$ cat src/rtl/constant_encoder.sv
// Splits a 32-bit constant into the IM/CS immediate chunks that rebuild it.
// Fitting values become one chunk; others a zero-filled 3-chunk shift/OR run.
module constant_encoder #(
  parameter bit ENABLE_MULTI = 1'b1,
  parameter int CNT_W        = 16
) (
  input  logic             clk,
  input  logic             rst_n,
  input  logic             in_valid,
  input  logic [31:0]      in_data,
  output logic             in_ready,
  output logic             out_valid,
  input  logic             out_ready,
  output logic [14:0]      IM,
  output logic             CS,
  output logic [1:0]       out_idx,
  output logic             out_last,
  output logic             err,
  output logic [CNT_W-1:0] multi_cnt
);

  typedef enum logic [2:0] {
    IDLE,
    EMIT,
    M2,
    M1,
    M0
  } state_t;

  state_t state, stateNxt;

  logic [14:0] imNxt;
  logic        csNxt;
  logic [1:0]  idxNxt;
  logic        lastNxt;
  logic [14:0] midQ, midNxt;
  logic [14:0] lowQ, lowNxt;
  logic        errNxt;
  logic [CNT_W-1:0] cntNxt;

  logic accept;
  logic xfer;
  logic isZf;
  logic isSe;

  assign out_valid = (state != IDLE);
  assign in_ready  = !out_valid || (out_ready && out_last);
  assign accept    = in_valid && in_ready;
  assign xfer      = out_valid && out_ready;

  assign isZf = (in_data[31:15] == 17'd0);
  assign isSe = &in_data[31:14];

  always_comb begin
    stateNxt = state;
    imNxt    = IM;
    csNxt    = CS;
    idxNxt   = out_idx;
    lastNxt  = out_last;
    midNxt   = midQ;
    lowNxt   = lowQ;
    errNxt   = 1'b0;
    cntNxt   = multi_cnt;

    unique case (state)
      IDLE: ;
      EMIT, M0: begin
        if (xfer) begin
          stateNxt = IDLE;
          imNxt    = 15'd0;
          csNxt    = 1'b0;
          idxNxt   = 2'd0;
          lastNxt  = 1'b0;
        end
      end
      M2: begin
        if (xfer) begin
          stateNxt = M1;
          imNxt    = midQ;
          idxNxt   = 2'd1;
        end
      end
      M1: begin
        if (xfer) begin
          stateNxt = M0;
          imNxt    = lowQ;
          idxNxt   = 2'd0;
          lastNxt  = 1'b1;
        end
      end
      default: stateNxt = IDLE;
    endcase

    // A new accept overrides the retire above (last-transfer/accept overlap).
    if (accept) begin
      unique case (1'b1)
        isZf, isSe: begin
          stateNxt = EMIT;
          imNxt    = in_data[14:0];
          csNxt    = !isZf;
          idxNxt   = 2'd0;
          lastNxt  = 1'b1;
        end
        default: begin
          if (ENABLE_MULTI) begin
            stateNxt = M2;
            imNxt    = {13'd0, in_data[31:30]};
            csNxt    = 1'b0;
            idxNxt   = 2'd2;
            lastNxt  = 1'b0;
            midNxt   = in_data[29:15];
            lowNxt   = in_data[14:0];
            if (multi_cnt != {CNT_W{1'b1}})
              cntNxt = multi_cnt + CNT_W'(1);
          end else begin
            errNxt = 1'b1;
          end
        end
      endcase
    end
  end

  always_ff @(posedge clk) begin
    if (!rst_n) begin
      state     <= IDLE;
      IM        <= 15'd0;
      CS        <= 1'b0;
      out_idx   <= 2'd0;
      out_last  <= 1'b0;
      midQ      <= 15'd0;
      lowQ      <= 15'd0;
      err       <= 1'b0;
      multi_cnt <= '0;
    end else begin
      state     <= stateNxt;
      IM        <= imNxt;
      CS        <= csNxt;
      out_idx   <= idxNxt;
      out_last  <= lastNxt;
      midQ      <= midNxt;
      lowQ      <= lowNxt;
      err       <= errNxt;
      multi_cnt <= cntNxt;
    end
  end

endmodule

$ cat config.mk
export PLATFORM = asap7
export DESIGN_NAME = constant_encoder
export DESIGN_NICKNAME = d
export VERILOG_FILES = /design/src/rtl/constant_encoder.sv
export SDC_FILE = /design/constraint.sdc
export NUM_CORES = 1
export LEC_CHECK = 0
export BUFFER_PORTS_ARGS = -buffer_cell BUFx2_ASAP7_75t_R
export CAP_MARGIN = 20
export CORE_UTILIZATION = 60
export CORNER = TC
export DETAILED_ROUTE_END_ITERATION = 16
export GPL_TIMING_DRIVEN = 1
export PLACE_DENSITY = 0.86
export REMOVE_ABC_BUFFERS = 1
export SKIP_LAST_GASP = 1
export SYNTH_ARGS = -nofsm -noshare
export SYNTH_HDL_FRONTEND = slang
export SYNTH_SLANG_ARGS = --single-unit
export TNS_END_PERCENT = 20
$ cat constraint.sdc
# times in ps, capacitances in fF
create_clock -name clk -period 560 [get_ports clk]
set_input_delay 112 -clock clk [delete_from_list [all_inputs] [get_ports clk]]
set_output_delay 112 -clock clk [all_outputs]
set_load 2 [all_outputs]
### After elaboration in Yosys (flattened, before gate mapping)

Cells that the tools add are included.

| cells by class | value |
|---|---|
| bitwise operators | 1 |
| equality and inequality tests | 10 |
| add/sub/neg operators | 1 |
| reduce and logical (&&, ||, !) cells | 25 |
| multiplexer cells | 25 |

Operators with widths:

| kind | number |
|---|---|
| 15-bit two-way mux | 5 |
| 15-bit one-hot mux with 3 select lines | 1 |
| 18-bit AND reduction | 1 |
| 17-bit zero test | 1 |
| 16-bit by 1-bit adder with 16-bit output, second input constant | 1 |
| 16-bit inequality test, second input constant | 1 |
| 3-bit two-way mux | 4 |
| 3-bit one-hot mux with 4 select lines | 1 |
| 2-bit two-way mux | 5 |
| 3-bit inequality test, second input constant | 3 |
| 3-bit AND reduction | 3 |
| 3-bit nonzero test | 3 |
| 4-bit AND reduction | 2 |
| 1-bit two-way mux | 7 |
| 3-bit by 2-bit == test with 1-bit output, second input constant | 2 |
| 2-bit one-hot mux with 2 select lines | 1 |
| 2-bit AND reduction | 2 |
| 2-bit nonzero test | 2 |
| 4-bit nonzero test | 1 |
| 2-bit OR reduction | 2 |
| 3-bit by 1-bit == test with 1-bit output, second input constant | 1 |
| 3-bit == test, second input constant | 1 |
| 1-bit logical AND | 3 |
| 3-bit zero test | 1 |
| 7 further kinds | 8 |

| word-level totals | value |
|---|---|
| word-level logic and storage cells | 70 |
| input bits | 36 |
| output and inout bits | 38 |
| bits in registers | 68 |

### Depth between registers and ports, before layout

Gate-level depths: netlist (run 1).

| logic depth | value |
|---|---|
| depth after elaboration | 6 |
| gate-level depth with buffers | 8 |
| mapped depth without buffers | 6 |

### Worst setup path after synthesis (run 1)

Ideal clock, no wire load.

| timing path | value |
|---|---|
| kind | input-to-reg |
| start | input port in_data[30] |
| end | register lowQ[2] |
| data required time | 539.9 ps |
| setup slack | 201.7 ps |
| cell stages on the path | 7 |
| setup time | 20.1 ps |
| path buffers | 2 |
| arrival | 338.2 ps |
| cells stage by stage | OR4x1 OR5x1 NOR3x1 OR3x2 BUFx3 BUFx2 OA211x2 |

| between the ends | value |
|---|---|
| longest elaborated chain between the ends | 4 |
| elaborated cells between the ends (all ways) | 5 |
| classes of those cells | bitwise (1); reduce/logical (4) |

RTL lines:

| element | RTL line | text |
|---|---|---|
| start: declaration | 10 | `input logic [31:0] in_data,` |
| 18-bit AND reduction / 17-bit zero test (equally long branches) | 52, 51 |  |
| 2-bit OR reduction * | 96 | `unique case (1'b1)` |
| 1-bit NOT (no line) * | - |  |
| 2-bit AND reduction (no line) * | - |  |
| end signal: assignment | 141 | `lowQ <= lowNxt;` |
| end: declaration | 37 | `logic [14:0] lowQ, lowNxt;` |

Every way passes the cells marked *; elsewhere a longest branch is shown, timed or not.
A chain may end at the register's enable or synchronous reset.

### Worst setup path after layout (run 1)

| timing path | value |
|---|---|
| start | input port in_data[30] |
| end | register midQ[1] |

| between the ends | value |
|---|---|
| longest elaborated chain between the ends | 4 |
| elaborated cells between the ends (all ways) | 5 |
| classes of those cells | bitwise (1); reduce/logical (4) |

RTL lines:

| element | RTL line | text |
|---|---|---|
| 18-bit AND reduction / 17-bit zero test (equally long branches) | 52, 51 |  |
| 2-bit OR reduction * | 96 |  |
| 1-bit NOT (no line) * | - |  |
| 2-bit AND reduction (no line) * | - |  |
| end signal: assignment | 140 | `midQ <= midNxt;` |
| end: declaration | 36 | `logic [14:0] midQ, midNxt;` |

Marks and branches as above.

==> impl_metrics.yaml, run 1 <==
final_layout:
  fin_cells: 506
  fin_nets: 471
  areaGrowthSynthToFinish_pct: 15.3
  drive_gt1_frac: 0.380
  seq_area_um2: 19.8
  diodes: 0
  fillCellCount: 419
  multiInputGateArea_um2: 25.1
timing:
  hold_viol_final: 0
  rsz0062_at_grt: "no"
  finalCritPeriodShare: 0.657
  fmax_mhz: 2720
  setup_ws_ps: 192
  setup_tns_ps: 0
  min_period_ps: 368
  skew_ps: 5.89
  relSlewSlack: 0.388
  worst_pin_slew_ps: 196
  finalMaxSlewViolations: 0
  setup_viol: 0
clocking:
  clock-sinks: 68
  clk_pin_slew_worst_paths_ps: 36
  cts_hold_buf: 0
  clkLatencyLatePin_ps: 63
  ctsResizeCount: 0
  cts-htree-levels: 3
  cts_root_buf: "BUFx2"
  cts_tree: "done"
  cts_buffer_depth: 2
  cts_setup_buffers: 0
  numCtsBuffers: 9
synthesis:
  synth.top_cell.area_share: 0.404
  ys_seq_elements: 68
  yosys.area_share.xor_xnor: 0.00684
  synth_comb_area_leader: "compound AO/OA/AOI/OAI gates"
  synthCells: 377
  postSynth.asyncResetShare: 0
  synth_commonest_cells: "DFFHQNx1, NAND2x1, OA211x2, INVx1, BUFx2"
  synth.distinct_cells: 35
  avgSynthCellArea_um2: 0.130
  yosys.area_share.simple: 0.248
  synthFlopType: "DFFHQNx1"
  synth_compound_area_frac: 0.257
  synth_fa_ha_area_frac: 0
  yosys-top-cells-area: "DFFHQNx1, OA211x2, NAND2x1"
  synth_area_um2: 49.0
  yosysWarnings: 1
  synthMostInstantiatedCell: "DFFHQNx1"
  yosysSeqAreaShare: 0.404
  synth_largest_area_cell: "DFFHQNx1"
floorplan:
  die_w_um: 11.0
  core_um2: 79.9
  die_area_um2: 122
  fp.dieH_um: 11.0
  start_util: 0.614
  num_rows: 33
  io_pins: 74
power_and_ir_drop:
  p_leak_uw: 0.0481
  power_uw: 674
  ir_drop_mv: 3.31
  p_per_area_nw_per_um2: 11900
setup_path:
  path_class: "input pin to register"
  crit_path_end_kind: "register"
  cp_max_fo: 33
  cp-start-kind: "input pin"
  critPathArrivalTime_ps: 425
  required_ps: 617
global_route:
  grt_pass1_vias: 3484
  grt_max_degree: 69
  grt_overflow: 0
  grt_pass1_wl_um: 1560
  track_usage: 0.0971
routing:
  wirelength_um: 951
  drtIter0Drc: 101
  vias_per_cell: 7.30
  vias: 3695
  drt-pass1-iter-count: 4
  wl_per_cell_um: 1.88
  ant_nets: 0
  drc: 0
place:
  place.gp.congestion: 0.542
  dpl_worst_slack_ps: 133
  portBuffers: 72
  place_inst: 490
  post-dp-hpwl_um: 665
flow_run:
  cap_viol_max_count: 0
status:
  run_status: "finished clean"
hold_path:
  hp-class: "register to register"
[layout by cell type, fill, tap and decap left out, types with 2 or more instances in the layout]
cell,count
AND3x1,15
AND5x1,5
OAI22x1,13
OA21x2,9
AO221x1,4
NOR2x1,4
OR3x1,10
AOI211x1,3
AO22x1,2
OR5x1,3
INVx1,43
AO32x1,2
NAND2x1,52
OR3x2,2
DFFHQNx1,68
OA211x2,47
AOI22x1,2
NAND3x1,2
NOR3x1,4
OR2x2,4
AO21x1,21
BUFx10,2
AND2x2,10
AND4x1,5
BUFx24,2
OR4x1,10
BUFx2,82
OAI21x1,3
[worst paths after layout]
kind | start | to | slack (ps) | cells past startpoint
worst max-delay path | in_data[30] | midQ[1] | 192 | 8
worst min-delay path | IM[13] | IM[13] | 57 | 1
worst max register to register | state[2] | midQ[1] | 215 | 6
worst min register to register | IM[13] | IM[13] | 57 | 1
[metrics by stage]
stage | cell area, um2 | hold WS, ps | util
2_1_floorplan | 46.9 | 56.5 | -
3_3_place_gp | 54.3 | 58.8 | 0.680
3_5_place_dp | 54.3 | 58.3 | 0.680
4_1_cts | 56.5 | 58.2 | 0.708
5_1_grt | 56.5 | 60.5 | 0.708
6_report | 56.5 | 57.4 | 0.708
[registers in the layout, summed over array words and instances (netlist names)]
| register | count |
|---|---|
| out_idx | 2 |
| state | 3 |
| midQ | 15 |
| IM | 15 |
| out_last | 1 |
| CS | 1 |
| lowQ | 15 |
| multi_cnt | 16 |
[per-layer routing]
layer / global-route usage / wire (um)
M2: 0.213 / 342
M3: 0.191 / 453
M4: 0.0325 / 112
M5: 0.0369 / 42
M6: 0 / 0
M7: 0 / 0
[report_power, final]
group | internal [uW] | switching [uW] | leakage [uW] | total (uW)
sequential | 224 | 38.2 | 0.0152 | 262
combinational | 132 | 155 | 0.0299 | 287
clock | 69.9 | 54.5 | 0.00296 | 124
[final cells by class]
| type | count | share of cell area |
|---|---|---|
| clock buffer | 14 | 0.0356 |
| clock inverter | 2 | 0.00335 |
| inverter | 44 | 0.0343 |
| multi-input combinational | 237 | 0.444 |
| sequential | 68 | 0.351 |
| tap | 66 | 0.0340 |
| tie | 1 | 0.000774 |
| timing repair buffer | 74 | 0.0970 |
[worst max-delay path, cell delays in order]
cell and delay [ps]:
BUFx2 17, AND4x1 30, AND5x1 48, AND3x1 39, OR3x2 67, BUFx6f 49
NAND2x1 13, OA211x2 37
[kinds of logic after synthesis]
| group | after synthesis |
|---|---|
| xor gates and xnor gates | 2 |
| buffers and inverters | 71 |
| other | 1 |
| AOI/OAI and AO/OA | 107 |
| and+or+nand+nor | 128 |
| DFF | 68 |
Note: power is estimated with default switching activity, not from simulation.
==> run 2, diff against run 1 <==
- CORE_UTILIZATION: 60 -> 51
- PLACE_DENSITY: 0.86 -> 0.78
- clock period: 560 -> 330 ps (I/O delays scaled with it)
==> impl_metrics.yaml, run 2 (same netlist as run 1, synthesis figures left out) <==
power_and_ir_drop:
  power_uw: 1180
  p_leak_uw: 0.0511
  ir_drop_mv: 7.90
  p_per_area_nw_per_um2: 20100
final_layout:
  fin_cells: 525
  largest_reg_flops: 16
  diodes: 0
  fin_nets: 484
  final_cell_mix: "BUFx2, DFFHQNx1, NAND2x1, OA211x2, INVx1"
  drive_gt1_frac: 0.397
  top_register: "multi_cnt"
  areaGrowthSynthToFinish_pct: 19.2
  final_common_cell: "BUFx2"
  fillCellCount: 509
setup_path:
  reg2reg_depth: 6
  critPathArrivalTime_ps: 354
  required_ps: 382
  crit_family: "simple AND/OR/NAND/NOR gates"
  slowest_stage: "DFFHQNx1"
  path_cells: "OR5x1, OR3x2, NOR3x1, OR4x2, OR4x1, AND3x1"
  critPathBufInv: 0
  cp.depth: 6
  max_stage_delay_ps: 70
  path_class: "register to register"
  cp_max_fo: 13
  cp-start-kind: "register"
  crit_path_end_kind: "register"
clocking:
  cts-htree-levels: 3
  clk_pin_slew_worst_paths_ps: 37
  numCtsBuffers: 9
  cts_setup_buffers: 0
  cts_buffer_depth: 2
  clock-sinks: 68
  clkLatencyLatePin_ps: 66
  cts_tree: "done"
  cts_hold_buf: 0
  ctsResizeCount: 0
  cts_root_buf: "BUFx2"
global_route:
  grt_max_degree: 46
  track_usage: 0.0848
  grt_overflow: 0
  grt_pass1_vias: 3314
  grt_pass1_wl_um: 1510
routing:
  wirelength_um: 957
  route.m3.wl_um: 438
  drt-pass1-iter-count: 4
  wl_m2_um: 374
  ant_nets: 0
  vias: 3657
  m4WireLength_um: 91
  vias_per_cell: 6.97
  drc: 0
  drtIter0Drc: 103
  wl_per_cell_um: 1.82
floorplan:
  core_um2: 95.0
  start_util: 0.516
  fp.dieH_um: 11.8
  die_w_um: 11.8
  num_rows: 36
  die_area_um2: 139
  io_pins: 74
place:
  place.gp.congestion: 0.536
  post-dp-hpwl_um: 692
  portBuffers: 72
  place_inst: 509
timing:
  relSlewSlack: 0.547
  min_period_ps: 303
  skew_ps: 6.37
  finalMaxSlewViolations: 0
  setup_viol: 0
  hold_viol_final: 0
  fmax_mhz: 3300
  worst_pin_slew_ps: 145
  finalCritPeriodShare: 0.917
  rsz0062_at_grt: "no"
hold_path:
  hp-class: "input pin to register"
  min_path_cells: 3
status:
  run_status: "finished clean"
flow_run:
  cap_viol_max_count: 0
## run 2: changes by cell type in the layout (fill, tap and decap cells not counted), sizes merged
cell     before  now
CKINVDC       0    1
BUF          88  100
## run 2: worst reg2reg max path, stage delays in order, from the launching register on
cell      delay (ps)
DFFHQNx1          70
OR5x1             59
OR3x2             48
NOR3x1            19
OR4x2             42
OR4x1             28
AND3x1            24
## run 2: layout make-up
type	count	area [um2]	share of cell area
tap	72	2.10	0.0359
multi-input combinational	237	25.1	0.430
timing repair buffer	87	6.74	0.115
sequential	68	19.8	0.339
clock inverter	3	0.496	0.00848
tie	1	0.0437	0.000749
clock buffer	13	2.17	0.0372
inverter	44	1.94	0.0332
## run 2: worst paths after layout
kind                 from            to  slack (ps)
min           in_data[13]        IM[13]          25
max          multi_cnt[0]  multi_cnt[8]          27
min reg2reg        IM[13]        IM[13]          58
max reg2reg  multi_cnt[0]  multi_cnt[8]          27
## run 2: per-layer routing
metal  track usage  vias to the layer above  part of all wire
M3           0.157                      208              0.46
M2           0.191                     1915              0.39
M4          0.0291                       55             0.095
M7               0                        -                 0
M1               -                     1479                 -
M6               0                        0                 0
M5          0.0413                        0             0.054
## run 2: per-stage QoR
| stage | hold WS [ps] | utilization | TNS [ps] | setup WS (ps) | instance area, um2 |
|---|---|---|---|---|---|
| floorplan | 56.5 | - | -954 | -46.4 | 46.9 |
| global placement | 58.7 | 0.587 | 0 | 4.69 | 55.8 |
| detailed placement | 58.8 | 0.587 | 0 | 1.98 | 55.8 |
| CTS | 24.2 | 0.615 | 0 | 26.1 | 58.4 |
| global route | 19.3 | 0.615 | 0 | 16.0 | 58.4 |
| finish | 25.4 | 0.615 | 0 | 27.4 | 58.4 |
## run 2: power by group
| part | switching (uW) | total [uW] | internal, uW |
|---|---|---|---|
| Clock | 98.3 | 234 | 135 |
| Sequential | 61.3 | 441 | 380 |
| Combinational | 267 | 501 | 234 |
==> run 3, diff against run 2 <==
- CAP_MARGIN: 20 -> not set
- CORE_ASPECT_RATIO: not set -> 1.5
==> impl_metrics.yaml, run 3 (same netlist as run 1, synthesis figures left out) <==
timing:
  min_period_ps: 315
  setup_tns_ps: 0
  hold_viol_final: 0
  skew_ps: 4.14
  worst_pin_slew_ps: 128
  relSlewSlack: 0.600
  fmax_mhz: 3170
  rsz0062_at_grt: "no"
  finalMaxSlewViolations: 0
  finalCritPeriodShare: 0.956
  setup_viol: 0
final_layout:
  diodes: 0
  postLayoutCellArea_um2: 59.3
  final_common_cell: "BUFx2"
  fin_cells: 546
  top_register: "multi_cnt"
  largest_reg_flops: 16
  fin_nets: 489
  drive_gt1_frac: 0.404
  areaGrowthSynthToFinish_pct: 21.0
  final_cell_mix: "BUFx2, DFFHQNx1, NAND2x1, OA211x2, INVx1"
setup_path:
  crit_path_end_kind: "register"
  slowest_stage: "OR5x1"
  path_class: "register to register"
  reg2reg_depth: 6
  cp-start-kind: "register"
  critPathArrivalTime_ps: 375
  max_stage_delay_ps: 70
  path_cells: "OR5x1, OR3x2, OR3x1, AND4x2, AO21x1, OA211x2"
  cp_max_fo: 7
  required_ps: 390
place:
  portBuffers: 72
  place.gp.congestion: 0.551
  post-dp-hpwl_um: 739
  place_inst: 530
  placed_area_um2: 56.8
power_and_ir_drop:
  seqPwrFrac: 0.368
  power_uw: 1200
  p_sw_frac: 0.359
  ir_drop_mv: 6.31
  internal-power_uw: 767
  power_frac_clock: 0.200
  switchingPower_uw: 429
  p_leak_uw: 0.0522
  p_per_area_nw_per_um2: 20200
  power_frac_comb: 0.432
floorplan:
  num_rows: 44
  io_pins: 74
  start_util: 0.520
  fp.dieH_um: 14.0
  core_um2: 94.3
  die_w_um: 10.0
  die_area_um2: 140
clocking:
  cts_buffer_depth: 2
  numCtsBuffers: 9
  cts_root_buf: "BUFx4"
  clock-sinks: 68
  ctsResizeCount: 0
  cts_tree: "done"
  clk_pin_slew_worst_paths_ps: 23
  cts_setup_buffers: 0
  cts_hold_buf: 0
  cts-htree-levels: 3
  clkLatencyLatePin_ps: 63
routing:
  drt-pass1-iter-count: 3
  vias: 3788
  wl_per_cell_um: 1.84
  drtIter0Drc: 89
  ant_nets: 0
  wirelength_um: 1000
  drc: 0
  vias_per_cell: 6.94
flow_run:
  cap_viol_max_count: 0
global_route:
  grt_pass1_wl_um: 1620
  track_usage: 0.0897
  grt_pass1_vias: 3560
  grt_max_degree: 36
  grt_overflow: 0
hold_path:
  hp-class: "input pin to register"
  min_path_cells: 3
status:
  run_status: "finished clean"
-- run 3: power by group through the flow --
| stage | logic (uW) | clock network, uW | registers, uW |
|---|---|---|---|
| final | 517 | 239 | 440 |
| after global routing | 543 | 248 | 445 |
| after CTS | 517 | 240 | 440 |
| after detailed placement | 514 | 0 | 451 |
| after global placement | 509 | 0 | 451 |
| after floorplan | 394 | 0 | 450 |
-- run 3: path summary, 6_finish.rpt --
path         slack (ps)      endpoint         start
max                  15  multi_cnt[1]  multi_cnt[1]
min                  32        IM[13]   in_data[13]
min reg2reg          59        IM[13]        IM[13]
max reg2reg          15  multi_cnt[1]  multi_cnt[1]
-- run 3: area by class of cell --
class | count | area, um2
tie | 1 | 0.0437
multi-input combinational | 237 | 25.1
clock inverter | 3 | 0.219
sequential | 68 | 19.8
clock buffer | 13 | 2.30
timing repair buffer | 92 | 7.29
inverter | 44 | 1.94
tap | 88 | 2.57
fill | 530 | 35.0
-- run 3: routing by layer --
metal	up-vias	track usage	wire, um
M1	1489	-	-
M2	2043	0.184	361
M3	213	0.180	514
M4	43	0.0339	82
M5	0	0.0379	44
M6	0	0	0
M7	-	0	0
-- run 3: metrics by stage --
stage	hold slack, ps	worst slack, ps	utilization
finish	32.4	14.6	0.629
global route	29.9	8.43	0.629
CTS	31.0	16.5	0.629
detailed placement	59.5	-1.43	0.602
global placement	59.5	1.34	0.602
floorplan	56.5	-46.4	-
-- run 3: critical path, delay by kind of cell, from the launching register on --
kind / cells / cell delay (ps)
flip-flops: 1 / 63
AO/OA/AOI/OAI: 2 / 58
AND/OR/NAND/NOR: 4 / 190
